$ cat src/rtl/debug_uart_pkg.sv
// Shared types and constants for the debug UART transmit port.
// STATUS layout: busy, full, empty, overflow, saturated count.
package debug_uart_pkg;

  typedef enum logic [1:0] {IDLE, START, DATA, STOP} tx_state_t;

  localparam int STAT_BUSY      = 0;
  localparam int STAT_FULL      = 1;
  localparam int STAT_EMPTY     = 2;
  localparam int STAT_OVERFLOW  = 3;
  localparam int STAT_COUNT_LSB = 4;

  localparam logic [31:0] STATUS_OFFSET = 32'd4;

  // The lowest enabled byte lane carries the character.
  function automatic logic [7:0] select_lane(input logic [31:0] data,
                                             input logic [3:0]  we);
    if (we[0])      return data[7:0];
    else if (we[1]) return data[15:8];
    else if (we[2]) return data[23:16];
    else if (we[3]) return data[31:24];
    else            return 8'h00;
  endfunction

  function automatic logic [3:0] sat_count(input logic [31:0] c);
    return (c > 32'd15) ? 4'hf : c[3:0];
  endfunction

endpackage

$ cat src/rtl/debug_uart_fifo.sv
// Synchronous byte FIFO with extra-MSB pointers for full/empty detection.
// A push while full is taken only when a pop happens in the same cycle.
module debug_uart_fifo #(
  parameter int DEPTH = 8
) (
  input  logic                     clk,
  input  logic                     reset_n,
  input  logic                     push,
  input  logic                     pop,
  input  logic [7:0]               wdata,
  output logic [7:0]               rdata,
  output logic                     full,
  output logic                     empty,
  output logic [$clog2(DEPTH):0]   count
);

  localparam int AW = $clog2(DEPTH);

  logic [7:0]  mem [DEPTH];
  logic [AW:0] wr_ptr;
  logic [AW:0] rd_ptr;
  logic        do_push;
  logic        do_pop;

  assign empty   = (wr_ptr == rd_ptr);
  assign full    = (wr_ptr[AW] != rd_ptr[AW]) && (wr_ptr[AW-1:0] == rd_ptr[AW-1:0]);
  assign count   = wr_ptr - rd_ptr;
  assign do_pop  = pop && !empty;
  assign do_push = push && (!full || do_pop);
  assign rdata   = mem[rd_ptr[AW-1:0]];

  always_ff @(posedge clk or negedge reset_n) begin
    if (!reset_n) begin
      wr_ptr <= '0;
      rd_ptr <= '0;
    end else begin
      if (do_push) wr_ptr <= wr_ptr + 1'b1;
      if (do_pop)  rd_ptr <= rd_ptr + 1'b1;
    end
  end

  // Storage needs no reset; the pointers define what is valid.
  always_ff @(posedge clk) begin
    if (do_push) mem[wr_ptr[AW-1:0]] <= wdata;
  end

endmodule

$ cat src/rtl/debug_uart_tx.sv
// Memory-mapped debug character port: byte stores are queued and sent 8N1, LSB first.
// Build option DEBUG_UART_TX_STALL_EN stalls the core on a full FIFO instead of dropping.
module debug_uart_tx #(
  parameter logic [31:0] BASE_ADDR    = 32'hf00000d0,
  parameter int          CLKS_PER_BIT = 217,
  parameter int          FIFO_DEPTH   = 8
) (
  input  logic        clk,
  input  logic        reset_n,
  input  logic [31:0] address_i,
  input  logic [31:0] data_i,
  input  logic [3:0]  data_w_i,
  input  logic        data_access_i,
  output logic [31:0] data_o,
  output logic        stall_o,
  output logic        tx_o,
  output logic        irq_o
);

  import debug_uart_pkg::*;

  localparam int          AW          = $clog2(FIFO_DEPTH);
  localparam int          CW          = (CLKS_PER_BIT > 1) ? $clog2(CLKS_PER_BIT) : 1;
  localparam logic [31:0] STATUS_ADDR = BASE_ADDR + STATUS_OFFSET;

  logic        data_wr;
  logic        status_rd;
  logic        push;
  logic        pop;
  logic [7:0]  fifo_rdata;
  logic        fifo_full;
  logic        fifo_empty;
  logic [AW:0] fifo_count;
  logic        overflow;

  tx_state_t   state, next_state;
  logic [CW-1:0] baud_cnt, next_baud;
  logic [2:0]  bit_idx, next_idx;
  logic [7:0]  shift, next_shift;
  logic        tx_q, next_tx;
  logic        irq_q;
  logic        bit_done;
  logic [31:0] status;

  assign data_wr   = data_access_i && (address_i == BASE_ADDR) && (data_w_i != 4'b0000);
  assign status_rd = data_access_i && (address_i == STATUS_ADDR) && (data_w_i == 4'b0000);
  assign push      = data_wr && (!fifo_full || pop);

  debug_uart_fifo #(.DEPTH(FIFO_DEPTH)) u_fifo (
    .clk     (clk),
    .reset_n (reset_n),
    .push    (push),
    .pop     (pop),
    .wdata   (select_lane(data_i, data_w_i)),
    .rdata   (fifo_rdata),
    .full    (fifo_full),
    .empty   (fifo_empty),
    .count   (fifo_count)
  );

`ifdef DEBUG_UART_TX_STALL_EN
  // Hold the core until the transmitter frees a slot; nothing is ever dropped.
  assign stall_o  = data_wr && fifo_full && !pop;
  assign overflow = 1'b0;
`else
  logic status_wr;

  assign stall_o   = 1'b0;
  assign status_wr = data_access_i && (address_i == STATUS_ADDR) && (data_w_i != 4'b0000);

  always_ff @(posedge clk or negedge reset_n) begin
    if (!reset_n)
      overflow <= 1'b0;
    else if (status_wr)
      overflow <= 1'b0;
    else if (data_wr && fifo_full && !pop)
      overflow <= 1'b1;
  end
`endif

  assign bit_done = (baud_cnt == CW'(CLKS_PER_BIT - 1));

  always_comb begin
    next_state = state;
    next_baud  = baud_cnt;
    next_idx   = bit_idx;
    next_shift = shift;
    pop        = 1'b0;
    case (state)
      IDLE: begin
        if (!fifo_empty) begin
          pop        = 1'b1;
          next_shift = fifo_rdata;
          next_state = START;
          next_baud  = '0;
        end
      end
      START: begin
        if (bit_done) begin
          next_state = DATA;
          next_baud  = '0;
          next_idx   = 3'd0;
        end else begin
          next_baud = baud_cnt + CW'(1);
        end
      end
      DATA: begin
        if (bit_done) begin
          next_baud = '0;
          if (bit_idx == 3'd7) next_state = STOP;
          else                 next_idx   = bit_idx + 3'd1;
        end else begin
          next_baud = baud_cnt + CW'(1);
        end
      end
      STOP: begin
        if (bit_done) begin
          next_state = IDLE;
          next_baud  = '0;
        end else begin
          next_baud = baud_cnt + CW'(1);
        end
      end
      default: next_state = IDLE;
    endcase
  end

  // The line level is registered from the next state so tx_o is glitch-free.
  always_comb begin
    next_tx = 1'b1;
    case (next_state)
      START:   next_tx = 1'b0;
      DATA:    next_tx = next_shift[next_idx];
      default: next_tx = 1'b1;
    endcase
  end

  always_ff @(posedge clk or negedge reset_n) begin
    if (!reset_n) begin
      state    <= IDLE;
      baud_cnt <= '0;
      bit_idx  <= 3'd0;
      shift    <= 8'h00;
      tx_q     <= 1'b1;
      irq_q    <= 1'b1;
    end else begin
      state    <= next_state;
      baud_cnt <= next_baud;
      bit_idx  <= next_idx;
      shift    <= next_shift;
      tx_q     <= next_tx;
      irq_q    <= fifo_empty && (state == IDLE);
    end
  end

  always_comb begin
    status                            = 32'h0;
    status[STAT_BUSY]                 = (state != IDLE);
    status[STAT_FULL]                 = fifo_full;
    status[STAT_EMPTY]                = fifo_empty;
    status[STAT_OVERFLOW]             = overflow;
    status[STAT_COUNT_LSB +: 4]       = sat_count(32'(fifo_count));
  end

  assign data_o = status_rd ? status : 32'h0;
  assign tx_o   = tx_q;
  assign irq_o  = irq_q;

endmodule

$ cat config.mk
export PLATFORM = ihp-sg13g2
export DESIGN_NAME = debug_uart_tx
export DESIGN_NICKNAME = d
export VERILOG_FILES = /design/src/rtl/debug_uart_pkg.sv /design/src/rtl/debug_uart_fifo.sv /design/src/rtl/debug_uart_tx.sv
export SDC_FILE = /design/constraint.sdc
export NUM_CORES = 1
export LEC_CHECK = 0
export ABC_AREA = 1
export BUFFER_PORTS_ARGS = -buffer_cell sg13g2_buf_2
export CAP_MARGIN = 5
export CORE_ASPECT_RATIO = 1.4
export CORE_UTILIZATION = 47
export CTS_CLUSTER_SIZE = 5
export DETAILED_ROUTE_END_ITERATION = 10
export GPL_TIMING_DRIVEN = 0
export MAX_ROUTING_LAYER = Metal4
export PLACE_DENSITY = 0.74
export SYNTH_ARGS = -nofsm -noshare
export SYNTH_HDL_FRONTEND = slang
export SYNTH_HIERARCHICAL = 1
export SYNTH_SLANG_ARGS = --single-unit
$ cat constraint.sdc
create_clock -name clk -period 1.8 [get_ports clk]
set_input_delay 0.09 -clock clk [delete_from_list [all_inputs] [get_ports clk]]
set_output_delay 0.09 -clock clk [all_outputs]
set_load 0.005 [all_outputs]
==> results, run 1 <==
- The number of max-cap violations is 0.
- The die width is approximately 150 um.
- In the post-synthesis netlist, the biggest area contributors are sg13g2_dfrbpq_1 (50%), sg13g2_nand2_1 (9.2%), sg13g2_o21ai_1 (9.2%).
- Port buffering added 78 buffers.
- In this run the worst path has a maximum fanout of 8.
- The number of nets still failing antenna checks after routing is 0.
- The endpoint type of the worst setup path is a register.
- Once detailed placement completed, the half-perimeter wirelength came to 16,500 um.
- The finished layout holds roughly 900 standard cells, fillers aside.
- The post-route clock skew is about 0.0086 ns.
- The maximum operating frequency is 531 MHz.
- The critical register-to-register path startpoint is u_fifo/wr_ptr[1].
- The via count of the first global-routing pass is just under 5,000.
- The min-delay analysis places its worst path in the category in2reg.
- The final critical-path required period is ~1.9 ns.
- The reg-to-reg setup timing slack is -0.08 ns.
- The mean cell area of the mapped netlist is approximately 15 um2.
- The count of distinct cell types in the synthesized netlist is 29.
- The endpoint identified for the worst register-to-register timing path is u_fifo/mem[5][0].
- The post-synthesis instance area is between 9000 and 10,000 um2.
- Measured against the total synthesized area, the mux share comes to 1.54%.
- By area, the combinational part of the netlist is dominated by simple AND/OR/NAND/NOR gates.
- The area growth from synthesis to layout is 35.2%.
- Leaving out fill and tap cells, the most frequent cell in the layout is sg13g2_nand2_1.
- The flow ran to the end, but the final reports show violations.
- After the last flow step, the layout net total stands at approximately 1,000.
- The area of the core is 19,300 um2.
- The final count of negative-setup-slack endpoints is 21.
- VDD sags by at most roughly 0.0064 V.
- After clock tree synthesis, the clock-pin slew on the worst setup and hold paths is around 0.030 ns.
- The worst path arrival time is 2.05 ns.
- The tap cell count is 0.
- For this design the static power due to leakage is about 500 nW.
- Dividing the detail-routed wire length by the instance count gives ~25 um.
- The highest metal layer with signal wires is Metal4.
- The number of max-fanout violations in the final report is 1.
- The post-placement cell count is slightly above 800.
- The number of max-slew violations in the final report came to 0.
- The synthesized design spends more area on one cell type than any other, namely sg13g2_dfrbpq_1.
- The wire length of the first global-routing pass is around 34,000 um.
- Wire segments on Metal3 add up to 7790 um in the final route.
- The signal on the critical path passes through buf_16 -> xnor2_1 -> nand2_2 -> nor2b_2 -> nand2_2 -> inv_2 -> inv_4 -> nand2_2 -> buf_8 -> inv_8 -> nor2_2 -> nor3_2 -> nand2_2 -> nor2_2 -> buf_2 -> nand2_2 -> buf_8 -> buf_16 -> o21ai_1.
- Cells with a size suffix above 1 make up 20.3% of the layout.
- Setup repair after global routing could not meet its margin everywhere.
- The final wirelength is approximately 22,000 um.
- In the final layout, flip-flops and latches occupy roughly 4700 um2.
- The area enclosed by the die boundary is roughly 31,000 um2.
- On the critical path, the stage with the largest delay is an instance of sg13g2_dfrbpq_2.
- The basic-gate share of the synthesized area counting and, or, nand and nor cells is about a fifth.
- Total power for the finished layout comes to between 4 and 5 mW.
- The detail-routed via count per cell is 5.77.
- The number of buffers and inverters on the critical path is 8.
- The initial utilization of the core area, before any placement, comes to approximately 49%.
- The Metal2 routed wirelength after detailed routing is ~13,000 um.
- The data required time of the critical path is between 1.5 and 2 ns.
- The launching element type of the critical path is a register.
- The hold path startpoint is data_i[1].
- The largest single stage delay on the critical path is roughly 0.20 ns.
- The layout has roughly 940 filler cells.
- The worst hold slack across all endpoints is 0.0863 ns.
- Counting cells, the worst reg-to-reg path comes to 19.
- In this run the biggest area consumer among cell types represents approximately 50% of the synthesized area.
- The cell class contributing the biggest share of worst-path delay is simple AND/OR/NAND/NOR gates.
- The number of hold violations in the final report is 0.
- The placer's final routability congestion estimate is 0.647.
- The number of H-tree branching levels is 4.
- The number of detailed-route iterations in the first pass is 4.
- After the first detailed-routing iteration, the DRC count stood at around 370.
- The pin count of the biggest net entering global routing is 17.
- Detailed routing inserted a total of between 5,000 and 6,000 vias.
- The later-pin clock latency in the skew report is roughly 0.30 ns.
- Synthesis produced ~630 cells.
- The classification of the worst setup path is reg2reg.
- The relative slew slack is about 87%.
- TritonCTS built the clock tree.
- The number of buffers inserted during clock tree synthesis is 17.
- The number of antenna violations at the first check in global routing came to 0.
- For this run, design rule violations remaining after detail routing come to 0.
- For this design the top-level I/O count stands at approximately 110.
- In this run the deepest clock path goes through 2 buffers.
- The worst hold path was traced through 5 stages.
- Summing all multi-input logic gate instances after layout gives 3870 um2.
- The cell that appears most often on the critical path is sg13g2_nand2_2.
- For this design, the sink count on the clock tree is 96.
- In the finished design, the share of the clock period the worst path needs comes to 105%.
- The routed wire length on Metal4 is ~1600 um.
- For hold timing, the worst endpoint is u_fifo/mem[2][1].
- The dominant synthesized flop cell is sg13g2_dfrbpq_1.
- The library cells used most frequently in the layout, excluding fill and tap cells, are sg13g2_nand2_1 (112), sg13g2_o21ai_1 (95), sg13g2_dfrbpq_1 (93).
- After floorplanning, the core was divided into 43 placement rows.
- Cells fill around 66% of the core in the end.
- After synthesis, flip-flops and latches occupy approximately half of the total area.
- The vertical die dimension is approximately 200 um.
- The total overflow reported by the global router is 0.
- The number of warnings issued by yosys is 4.
- The area fraction in compound gates after synthesis is approximately 16%.
- The actual slew at the worst max-slew pin is between 0.3 and 0.4 ns.
- Summing the areas of all xor and xnor instances in the mapped netlist gives ~1.9% of the synthesized area.
- Setup slack on the critical path of the routed design comes to -0.0816 ns.
- The total routing usage reported by global routing is a little over an eighth.
- The final reports fail on max-fanout violations, negative setup slack.
- The tree is rooted in a sg13g2_buf_8.
- The number of flip-flops and latches in the synthesized netlist is between 90 and 100.
- The ratio of total power to cell area is between 300 and 400 nW/um2.
- 0 antenna diodes ended up in the layout.
[worst min-delay path: stages]
cell,delay (ns)
sg13g2_buf_2,0.06
sg13g2_nand2_1,0.04
sg13g2_o21ai_1,0.07
sg13g2_nand3_1,0.05
sg13g2_nand2_1,0.04
[power by group]
part / internal (mW) / switching [mW]
Sequential: 2.86 / 0.00000000116
Clock: 1.33 / 0.621
Combinational: 0.0616 / 0.105
Total: 4.25 / 0.727
[area by class of cell]
| cell class | instances | share of cell area, % |
|---|---|---|
| sequential | 96 | 37.0 |
| multi-input combinational | 414 | 30.5 |
| timing repair buffer | 162 | 14.3 |
| clock buffer | 17 | 5.89 |
| tie | 89 | 5.08 |
| buffer | 46 | 3.78 |
| inverter | 74 | 3.44 |
[synthesized netlist by cell type, types with 10 or more instances]
cell type and number:
sg13g2_nand2_1 119, sg13g2_dfrbpq_1 96, sg13g2_o21ai_1 95, sg13g2_inv_1 72
sg13g2_buf_1 36, sg13g2_nor2_1 35, sg13g2_nand3_1 33, sg13g2_a21oi_1 21
sg13g2_a221oi_1 19, sg13g2_nand2_2 14, sg13g2_nor2b_1 12, sg13g2_a22oi_1 11
sg13g2_xnor2_1 10
[repair_timing]
action                     in CTS  in global routing
hold buffers                    1                  0
pin swaps                      11                 12
hold endpoints to repair        1                  0
gates resized for setup        40                 51
setup buffers                  37                 20
setup endpoints to repair      77                 72
[per-stage QoR]
| step | cell area (um2) | setup WS [ns] | setup TNS [ns] |
|---|---|---|---|
| final | 12700 | -0.0816 | -0.699 |
| after global routing | 12700 | -0.185 | -6.09 |
| after CTS | 12100 | 0.00103 | 0 |
| after detailed placement | 10900 | -1.01 | -59.28 |
| after global placement | 10800 | -0.437 | -20.86 |
| after floorplan | 10000 | 0.0624 | 0 |
[cell families (layout without fill, tap and decap cells)]
kind of cell	after synthesis	after routing
other	2	89
multiplexers	8	8
XOR/XNOR	12	12
AND/OR/NAND/NOR	243	243
buffers and inverters	122	299
AO/OA/AOI/OAI	151	151
flip-flops	96	96
[how the worst max path moves through the flow]
| stage | from | to | slack (ns) | cells after the start |
|---|---|---|---|---|
| global route | u_fifo/wr_ptr[1] | u_fifo/mem[5][1] | -0.19 | 19 |
| CTS | u_fifo/wr_ptr[2] | u_fifo/mem[1][6] | 0.001 | 17 |
| detailed placement | u_fifo/wr_ptr[1] | u_fifo/mem[7][5] | -1.01 | 20 |
| floorplan | u_fifo/wr_ptr[1] | u_fifo/mem[0][0] | 0.06 | 17 |
| global placement | u_fifo/rd_ptr[1] | u_fifo/mem[6][6] | -0.44 | 16 |
| finish | u_fifo/wr_ptr[1] | u_fifo/mem[5][0] | -0.08 | 19 |
[sequential cells by signal (all words and copies together) (netlist names)]
| register | cells |
|---|---|
| irq_o | 1 |
| u_fifo/rd_ptr | 4 |
| bit_idx | 3 |
| baud_cnt | 8 |
| overflow | 1 |
| u_fifo/wr_ptr | 4 |
| state | 2 |
| tx_o | 1 |
| u_fifo/mem | 64 |
| shift | 8 |
[layer usage]
layer	GRT usage, %	vias to the layer above
Metal5	-	-
Metal4	0.598	0
Metal3	11.8	249
Metal2	27.3	2319
Metal1	-	2609
No activity file was read; power rests on OpenSTA's default activity.
==> run 2, diff against run 1 <==
SYNTH_HIERARCHICAL = not set   (was 1)
==> run 2 against run 1 <==
Net effect: the flow finishes with violations (max-fanout violations); combinational power up 3%; global-route usage down 0.60 points; clock power about the same; flip-flop and latch count unchanged; sequential share of layout area up 1.8 points; first-iteration DRC count down 24%; die area up 2.5%; cell count down 1.0%; cell area down 4.6%; area after synthesis up 3.2%; worst setup slack better by 0.21 ns.
==> results, run 2 <==
- The tap cell count came to 0 (unchanged).
- The placer's final routability congestion estimate is 0.843 (was 0.647).
- The worst-case setup margin in the final layout is 0.132 ns (was -0.0816 ns).
- The final wirelength is 21,100 um (was 22,500 um).
- The fraction of power consumed by sequential logic is 57.4% (was 57.5%).
- The die width is 156 um (was 155 um).
- The number of flip-flops and latches in the synthesized netlist is 96 (unchanged).
- The combined area of the multi-input logic cells is 3910 um2 (was 3870 um2).
- The clock tree buffer depth is 2 (unchanged).
- The launching element type of the critical path is a register (unchanged).
- The detailed router's first-iteration violation count came to 280 (was 367).
- The final count of negative-setup-slack endpoints is 0 (was 21).
- The area enclosed by the die boundary came to 32,100 um2 (was 31,300 um2).
- The busiest layer in global routing was Metal2 (unchanged).
- The number of hold violations in the final report is 0 (unchanged).
- The dominant synthesized flop cell was sg13g2_dfrbpq_1 (unchanged).
- The switching share of total power is 14.6% (about the same).
- The relative slew slack is 86.9% (was 86.5%).
- The share of Yosys cell area claimed by the top area cell type was 48.5% (was 50.0%).
- The data required time of the critical path is 1.96 ns (was 1.97 ns).
- The number of detailed-route iterations in the first pass is 4 (unchanged).
- The remaining design rule violation count is 0 (unchanged).
- The classification of the worst setup path is reg2reg (unchanged).
- The synthesis-to-layout area growth is 24.9% (was 35.2%).
- The CTS tree is done (unchanged).
- Result of the run: complete, but fails checks (unchanged).
- The number of flip-flops in the largest register is 64 (unchanged).
- The fraction of layout instances using a drive strength above 1 is 16.5% (was 20.3%).
- The number of H-tree branching levels is 4 (unchanged).
- The post-route clock skew is 0.00601 ns (was 0.00863 ns).
- The detail-routed via count per cell came to 5.48 (was 5.77).
- The final-stage net count is 962 (was 971).
- The count of distinct cell types in the synthesized netlist is 29 (unchanged).
- The commonest non-fill, non-tap cell in the layout is sg13g2_nand2_1 (unchanged).
- The wire length of the first global-routing pass is 32,700 um (was 33,700 um).
- The footprint of the flip-flops and latches is 4700 um2 (was 4710 um2).
- The endpoint type of the worst setup path is a register (unchanged).
- The vertical die dimension is 205 um (was 202 um).
- The number of top-level pins came to 106 (unchanged).
- The later-pin clock latency in the skew report was 0.30 ns (about the same).
- The mean cell area of the mapped netlist was 14.4 um2 (was 14.8 um2).
- The number of max-slew violations in the final report came to 0 (unchanged).
- The proportion of synthesized chip area in sequential cells is 48.5% (was 50.0%).
- The initial core utilization came to 48.2% (was 48.6%).
- The highest ir drop seen on vdd is 0.00746 V (was 0.00641 V).
- The share of the core filled with cells in the final layout is 60.3% (was 65.7%).
- The number of diodes added for antenna fixing is 0 (unchanged).
- The number of warnings issued by yosys is 1 (was 4).
- The routing usage on Metal3 is 12.8% (was 11.8%).
- The clock-pin slew on the worst setup and hold paths was 0.03 ns (about the same).
- The internal power summed over all cells is 4.26 mW (was 4.25 mW).
- The via count of the first global-routing pass is 4,936 (was 4,915).
- The worst stage delay on the critical path is 0.18 ns (was 0.20 ns).
- The number of max-cap violations is 0 (unchanged).
- The leakage power is 563 nW (was 507 nW).
- The pin count of the biggest net entering global routing is 17 (unchanged).
- The final critical-path required period is 1.67 ns (was 1.88 ns).
- The largest driver fanout on the critical path came to 8 (unchanged).
- The most frequent cell after synthesis is sg13g2_nand2_1 (unchanged).
- The clock sink total came to 96 (unchanged).
- The largest area contributor in the synthesized netlist is sg13g2_dfrbpq_1 (unchanged).
- The total routing usage reported by global routing is 12.5% (was 13.1%).
- The Metal2 demand-to-capacity share in global routing is 24.5% (was 27.3%).
- The total net switching power was 0.726 mW (was 0.727 mW).
- Violated checks: max-fanout violations (was max-fanout violations, negative setup slack).
- The worst path arrival time came to 1.83 ns (was 2.05 ns).
- The total number of vias is 4,869 (was 5,177).
- The number of buffers inserted during clock tree synthesis is 17 (unchanged).
- The type of the most critical hold path was in2reg (unchanged).
- The standard-cell row count is 44 (was 43).
- Leading cell types by total area after synthesis: sg13g2_dfrbpq_1 (48%), sg13g2_nand2_1 (11%), sg13g2_o21ai_1 (8.5%) (was sg13g2_dfrbpq_1 (50%), sg13g2_nand2_1 (9.2%), sg13g2_o21ai_1 (9.2%)).
- The overall power of the completed layout was 4.98 mW (about the same).
- The post-synthesis instance area is 9710 um2 (was 9410 um2).
- The most frequent cell on the critical path is sg13g2_buf_8 (was sg13g2_nand2_2).
- The post-route clock period utilization is 92.6% (was 105%).
- The post-place setup slack is -0.112 ns (was -1.01 ns).
- The ratio of total power to cell area came to 411 nW/um2 (was 392 nW/um2).
- Cell-by-cell trace of the critical path: buf_8 -> buf_4 -> xnor2_1 -> nand3_1 -> nor3_2 -> nor2_1 -> nand2_2 -> nor2b_2 -> buf_8 -> nand3_1 -> buf_8 -> buf_16 -> buf_2 -> nand2_1 -> o21ai_1 (was buf_16 -> xnor2_1 -> nand2_2 -> nor2b_2 -> nand2_2 -> inv_2 -> inv_4 -> nand2_2 -> buf_8 -> inv_8 -> nor2_2 -> nor3_2 -> nand2_2 -> nor2_2 -> buf_2 -> nand2_2 -> buf_8 -> buf_16 -> o21ai_1).
- The Metal4 usage is 0.223% (was 0.598%).
- The number of antenna violations at the first check in global routing is 0 (unchanged).
- The half-perimeter wire length of the detailed placement result is 16,800 um (was 16,500 um).
- The actual slew at the worst max-slew pin is 0.329 ns (was 0.338 ns).
- The number of buffers added on ports is 77 (was 78).
- The worst hold slack across all endpoints is 0.113 ns (was 0.0863 ns).
- The part of the power in combinational logic is 3.4% (about the same).
- The highest-delay cell along the critical path is sg13g2_dfrbpq_1 (was sg13g2_dfrbpq_2).
- The number of max-fanout violations in the final report is 1 (unchanged).
- The total overflow reported by the global router is 0 (unchanged).
- The maximum operating frequency is 600 MHz (was 531 MHz).
- The clock root buffer master is sg13g2_buf_8 (unchanged).
- The area of the core is 20,100 um2 (was 19,300 um2).
- The routed length per placed instance is 23.7 um (was 25.0 um).
- The number of nets still failing antenna checks after routing is 0 (unchanged).
- The synthesized instance count is 674 (was 634).
- The count of fill cells added during filler insertion is 1,105 (was 936).
- The clock network fraction of total power is 39.1% (was 39.2%).
- Most frequent cells after synthesis: sg13g2_nand2_1 (152), sg13g2_dfrbpq_1 (96), sg13g2_o21ai_1 (91) (was sg13g2_nand2_1 (119), sg13g2_dfrbpq_1 (96), sg13g2_o21ai_1 (95)).
- Top library cells by usage in the layout, fill and taps aside: sg13g2_nand2_1 (151), sg13g2_dfrbpq_1 (95), sg13g2_o21ai_1 (91) (was sg13g2_nand2_1 (112), sg13g2_o21ai_1 (95), sg13g2_dfrbpq_1 (93)).
==> run 2: critical path, delay by kind of cell (launching register included) <==
family | cells | cell delay [ns]
AOI/OAI and AO/OA | 1 | 0.04
xor gates and xnor gates | 1 | 0.10
buffers and inverters | 6 | 0.56
DFF | 1 | 0.18
and+or+nand+nor | 7 | 0.64
==> run 2: logic make-up (layout without fill, tap and decap cells) <==
family / after synthesis / after routing / synth area share (%)
XOR/XNOR: 12 / 12 / 1.79
AND/OR/NAND/NOR: 303 / 303 / 25.1
flip-flops: 96 / 96 / 48.5
buffers and inverters: 120 / 248 / 11.2
other: 2 / 89 / 0.150
AO/OA/AOI/OAI: 141 / 141 / 13.4
==> run 2: final cells by class <==
cell class / count / area share (%)
multi-input cells: 456 / 32.3
repair buffers: 111 / 8.35
inverters: 53 / 2.44
plain buffers: 67 / 6.64
flip-flops and latches: 96 / 38.8
clock buffers: 17 / 6.18
tie cells: 89 / 5.33
==> run 2: layer usage <==
layer	part of all wire (%)	wire (um)	up-vias
Metal1	-	-	2585
Metal2	57	12000	2160
Metal3	39	8230	124
Metal4	4.0	846	0
Metal5	0	0	-
==> run 2: power groups by stage <==
stage	combinational (mW)	sequential, mW	clock [mW]
2_1_floorplan	0.0764	2.89	0
3_3_place_gp	0.158	2.89	0
3_5_place_dp	0.163	2.89	0
4_1_cts	0.165	2.86	1.98
5_1_grt	0.192	2.86	2.05
6_report	0.172	2.86	1.95
==> run 2: worst paths after layout <==
path                                  start               end  slack (ns)  cells after the start
max                        u_fifo.rd_ptr[0]  u_fifo.mem[3][7]        0.13                     15
min                            address_i[1]          overflow        0.11                      6
max reg2reg                u_fifo.rd_ptr[0]  u_fifo.mem[3][7]        0.13                     15
min reg2reg                u_fifo.mem[4][5]  u_fifo.mem[4][5]        0.29                      2
max in group asynchronous           reset_n  u_fifo.rd_ptr[2]        1.36                      3
min in group asynchronous           reset_n              tx_o        0.13                      2
==> run 2: metrics by stage <==
| stage | instances | instance area (um2) | setup TNS, ns |
|---|---|---|---|
| 6_report | 889 | 12100 | 0 |
| 5_1_grt | 889 | 12100 | -0.0699 |
| 4_1_cts | 886 | 12000 | 0 |
| 3_5_place_dp | 867 | 11200 | -1.01 |
| 3_3_place_gp | 838 | 11000 | 0 |
| 2_1_floorplan | 761 | 10300 | 0 |
==> run 2: what timing repair did <==
item                                    in CTS  in global routing
resized for setup                            5                 18
endpoints found under the setup margin      27                 50
endpoints found under the hold margin        1                  0
hold buffers                                 1                  0
pin swaps                                    1                  3
setup buffers                                1                  3
==> run 3, diff against run 2 <==
ABC_AREA = not set   (was 1)
BUFFER_PORTS_ARGS = not set   (was -buffer_cell sg13g2_buf_2)
DONT_BUFFER_PORTS = 1   (was not set)
PLACE_DENSITY = 0.68   (was 0.74)
==> run 3 against run 2 <==
Net effect: the run still ends with max-fanout violations unresolved; hold slack lost 0.031 ns; register-to-register slack lost 0.02 ns; flip-flop and latch count is the same; clock power is essentially flat.
==> results, run 3 <==
- Result of the run: complete, but fails checks (unchanged).
- Violated checks: max-fanout violations (unchanged).
- The most frequent cell after synthesis is sg13g2_dfrbpq_1 (was sg13g2_nand2_1).
- The total overflow reported by the global router is 0 (unchanged).
- The highest-delay cell along the critical path is sg13g2_mux4_1 (was sg13g2_dfrbpq_1).
- The tap cell count is 0 (unchanged).
- The vertical die dimension is 202 um (was 205 um).
- The part of the power in combinational logic came to 2.3% (was 3.4%).
- The wire length of the first global-routing pass was 27,000 um (was 32,700 um).
- The synthesized instance count is 482 (was 674).
- The total net switching power is 0.694 mW (was 0.726 mW).
- The dominant synthesized flop cell is sg13g2_dfrbpq_1 (unchanged).
- The clock sink total is 96 (unchanged).
- The clock root buffer master is sg13g2_buf_8 (unchanged).
- The most frequent cell on the critical path is sg13g2_buf_2 (was sg13g2_buf_8).
- The footprint of the flip-flops and latches is 4700 um2 (unchanged).
- The relative slew slack is 81.1% (was 86.9%).
- The post-synthesis instance area is 9390 um2 (was 9710 um2).
- The post-route clock skew is 0.00786 ns (was 0.00601 ns).
- The final critical-path required period is 1.69 ns (was 1.67 ns).
- The final-stage net count is 693 (was 962).
- The number of detailed-route iterations in the first pass is 4 (unchanged).
- The worst path arrival time came to 1.86 ns (was 1.83 ns).
- The number of flip-flops and latches in the synthesized netlist was 96 (unchanged).
- The initial core utilization is 48.5% (was 48.2%).
- The Metal2 routed wirelength after detailed routing is 9800 um (was 12,000 um).
- The number of warnings issued by yosys was 1 (unchanged).
- The final wirelength is 17,600 um (was 21,100 um).
- The post-route clock period utilization is 93.7% (was 92.6%).
- The total number of vias came to 3,749 (was 4,869).
- Cell-by-cell trace of the critical path: buf_4 -> buf_16 -> xor2_1 -> buf_2 -> or4_1 -> buf_2 -> nand2_1 -> buf_2 -> buf_8 -> a21oi_1 -> mux4_1 -> a22oi_1 -> o21ai_1 (was buf_8 -> buf_4 -> xnor2_1 -> nand3_1 -> nor3_2 -> nor2_1 -> nand2_2 -> nor2b_2 -> buf_8 -> nand3_1 -> buf_8 -> buf_16 -> buf_2 -> nand2_1 -> o21ai_1).
- The number of standard cells in the layout, taps in and fillers out is 620 (was 889).
- The number of antenna violations at the first check in global routing is 0 (unchanged).
- The post-placement cell count is 589 (was 867).
- The fraction of power consumed by sequential logic is 58.2% (was 57.4%).
- The number of max-cap violations is 0 (unchanged).
- The internal power summed over all cells was 4.22 mW (was 4.26 mW).
- The area of the core is 19,300 um2 (was 20,100 um2).
- The data required time of the critical path is 1.97 ns (was 1.96 ns).
- The fraction of layout instances using a drive strength above 1 is 10.2% (was 16.5%).
- The actual slew at the worst max-slew pin is 0.474 ns (was 0.329 ns).
- The largest area contributor in the synthesized netlist is sg13g2_dfrbpq_1 (unchanged).
- The launching element type of the critical path is a register (unchanged).
- The ratio of total power to cell area is 440 nW/um2 (was 411 nW/um2).
- The number of flip-flops in the largest register is 64 (unchanged).
- The number of top-level pins is 106 (unchanged).
- The pin count of the biggest net entering global routing is 33 (was 17).
- The clock tree buffer depth was 2 (unchanged).
- The via count of the first global-routing pass is 3,813 (was 4,936).
- The type of the most critical hold path is in2reg (unchanged).
- The standard-cell row count is 43 (was 44).
- The number of hold violations in the final report is 0 (unchanged).
- The commonest non-fill, non-tap cell in the layout was sg13g2_dfrbpq_1 (was sg13g2_nand2_1).
- The cell class contributing the biggest share of worst-path delay is buffers and inverters (was simple AND/OR/NAND/NOR gates).
- The die width is 154 um (was 156 um).
- The share of the core filled with cells in the final layout is 57.7% (was 60.3%).
- The detail-routed via count per cell is 6.05 (was 5.48).
- The clock network fraction of total power was 39.5% (was 39.1%).
- The detailed router's first-iteration violation count is 189 (was 280).
- The area enclosed by the die boundary came to 31,200 um2 (was 32,100 um2).
- The remaining design rule violation count was 0 (unchanged).
- The worst-case setup margin in the final layout came to 0.114 ns (was 0.132 ns).
- The half-perimeter wire length of the detailed placement result is 13,500 um (was 16,800 um).
- The count of fill cells added during filler insertion is 990 (was 1,105).
- The synthesis-to-layout area growth came to 18.9% (was 24.9%).
- The maximum operating frequency came to 593 MHz (was 600 MHz).
- The count of distinct cell types in the synthesized netlist is 34 (was 29).
- The routed wire length on Metal3 is 7300 um (was 8230 um).
- The routed length per placed instance was 28.4 um (was 23.7 um).
- The total routing usage reported by global routing came to 10.6% (was 12.5%).
- The number of buffers added on ports came to 0 (was 77).
- The final instance area is 11,200 um2 (was 12,100 um2).
- The worst stage delay on the critical path is 0.21 ns (was 0.18 ns).
- The number of diodes added for antenna fixing is 0 (unchanged).
- The post-place setup slack was -0.475 ns (was -0.112 ns).
- The overall power of the completed layout is 4.92 mW (was 4.98 mW).
- Leading cell types by total area after synthesis: sg13g2_dfrbpq_1 (50%), sg13g2_mux2_1 (13%), sg13g2_mux4_1 (7.3%) (was sg13g2_dfrbpq_1 (48%), sg13g2_nand2_1 (11%), sg13g2_o21ai_1 (8.5%)).
- The number of H-tree branching levels was 4 (unchanged).
- The later-pin clock latency in the skew report is 0.30 ns (about the same).
- The number of max-slew violations in the final report is 0 (unchanged).
- The combined area of the multi-input logic cells was 4050 um2 (was 3910 um2).
- The number of buffers inserted during clock tree synthesis was 17 (unchanged).
- The worst hold slack across all endpoints is 0.0816 ns (was 0.113 ns).
- The classification of the worst setup path is reg2reg (unchanged).
- Top library cells by usage in the layout, fill and taps aside: sg13g2_dfrbpq_1 (95), sg13g2_buf_1 (68), sg13g2_mux2_1 (67) (was sg13g2_nand2_1 (151), sg13g2_dfrbpq_1 (95), sg13g2_o21ai_1 (91)).
- Setup repair after global routing left no endpoint under its margin.
- The switching share of total power is 14.1% (was 14.6%).
- The number of nets still failing antenna checks after routing was 0 (unchanged).
- Most frequent cells after synthesis: sg13g2_dfrbpq_1 (96), sg13g2_mux2_1 (67), sg13g2_buf_1 (51) (was sg13g2_nand2_1 (152), sg13g2_dfrbpq_1 (96), sg13g2_o21ai_1 (91)).
- The reg-to-reg setup timing slack is 0.11 ns (was 0.13 ns).
- The clock-pin slew on the worst setup and hold paths is 0.03 ns (about the same).
- The mean cell area of the mapped netlist was 19.5 um2 (was 14.4 um2).
- The final count of negative-setup-slack endpoints is 0 (unchanged).
- The highest ir drop seen on vdd is 0.00585 V (was 0.00746 V).
- The number of max-fanout violations in the final report is 1 (unchanged).
- The CTS tree is done (unchanged).
- The routed wire length on Metal4 is 487 um (was 846 um).
- The largest driver fanout on the critical path was 8 (unchanged).
- The share of Yosys cell area claimed by the top area cell type is 50.1% (was 48.5%).
- The placer's final routability congestion estimate is 0.735 (was 0.843).
- The number of buffers and inverters on the critical path is 6 (unchanged).
- The total negative slack for setup checks is 0 ns (unchanged).
- The placement-stage cell area was 10,200 um2 (was 11,200 um2).
- The leakage power is 581 nW (was 563 nW).
- The proportion of synthesized chip area in sequential cells came to 50.1% (was 48.5%).
- The endpoint type of the worst setup path is a register (unchanged).
## run 3: final cells by class
class	instances	area share, %
Inverter	17	0.829
Timing Repair Buffer	35	3.31
Clock buffer	17	6.71
Sequential cell	96	42.1
Multi-Input combinational cell	299	36.3
Tie cell	89	5.78
Buffer	67	4.97
## run 3: final timing paths
check                                 start                to  cells past startpoint
max in group asynchronous           reset_n  u_fifo.rd_ptr[0]                      4
hold / removal                address_i[17]          overflow                      5
min in group asynchronous           reset_n              tx_o                      2
hold reg to reg                    overflow          overflow                      2
setup / recovery           u_fifo.rd_ptr[1]              tx_o                     13
setup reg to reg           u_fifo.rd_ptr[1]              tx_o                     13
## run 3: per-layer routing
metal / track usage (%) / share of wire [%]
Metal4: 0.0712 / 2.8
Metal2: 20.5 / 56
Metal3: 11.2 / 42
Metal5: - / 0
## run 3: repair_timing
item | in CTS | in global routing
gates resized for setup | 13 | 15
setup endpoints to repair | 68 | 35
hold buffers | 2 | 0
setup buffers | 6 | 2
pin swaps | 3 | 4
endpoints found under the hold margin | 34 | 0
## run 3: logic make-up after synthesis
group                     share of synthesized area (%)
AOI/OAI and AO/OA                                  7.16
other                                             0.155
and+or+nand+nor                                    12.6
xor gates and xnor gates                           2.78
buffers and inverters                              6.95
DFF                                                50.1
muxes                                              20.2
## run 3: power groups by stage
stage	clock [mW]	combinational, mW	sequential [mW]
floorplan	0	0.0731	2.89
global placement	0	0.0846	2.89
detailed placement	0	0.0894	2.89
CTS	1.98	0.102	2.86
global route	2.05	0.128	2.86
finish	1.94	0.112	2.86
## run 3: worst min-delay path, delay by kind of cell
| family | cells | cell delay (ns) |
|---|---|---|
| compound gates | 1 | 0.05 |
| simple gates | 4 | 0.20 |
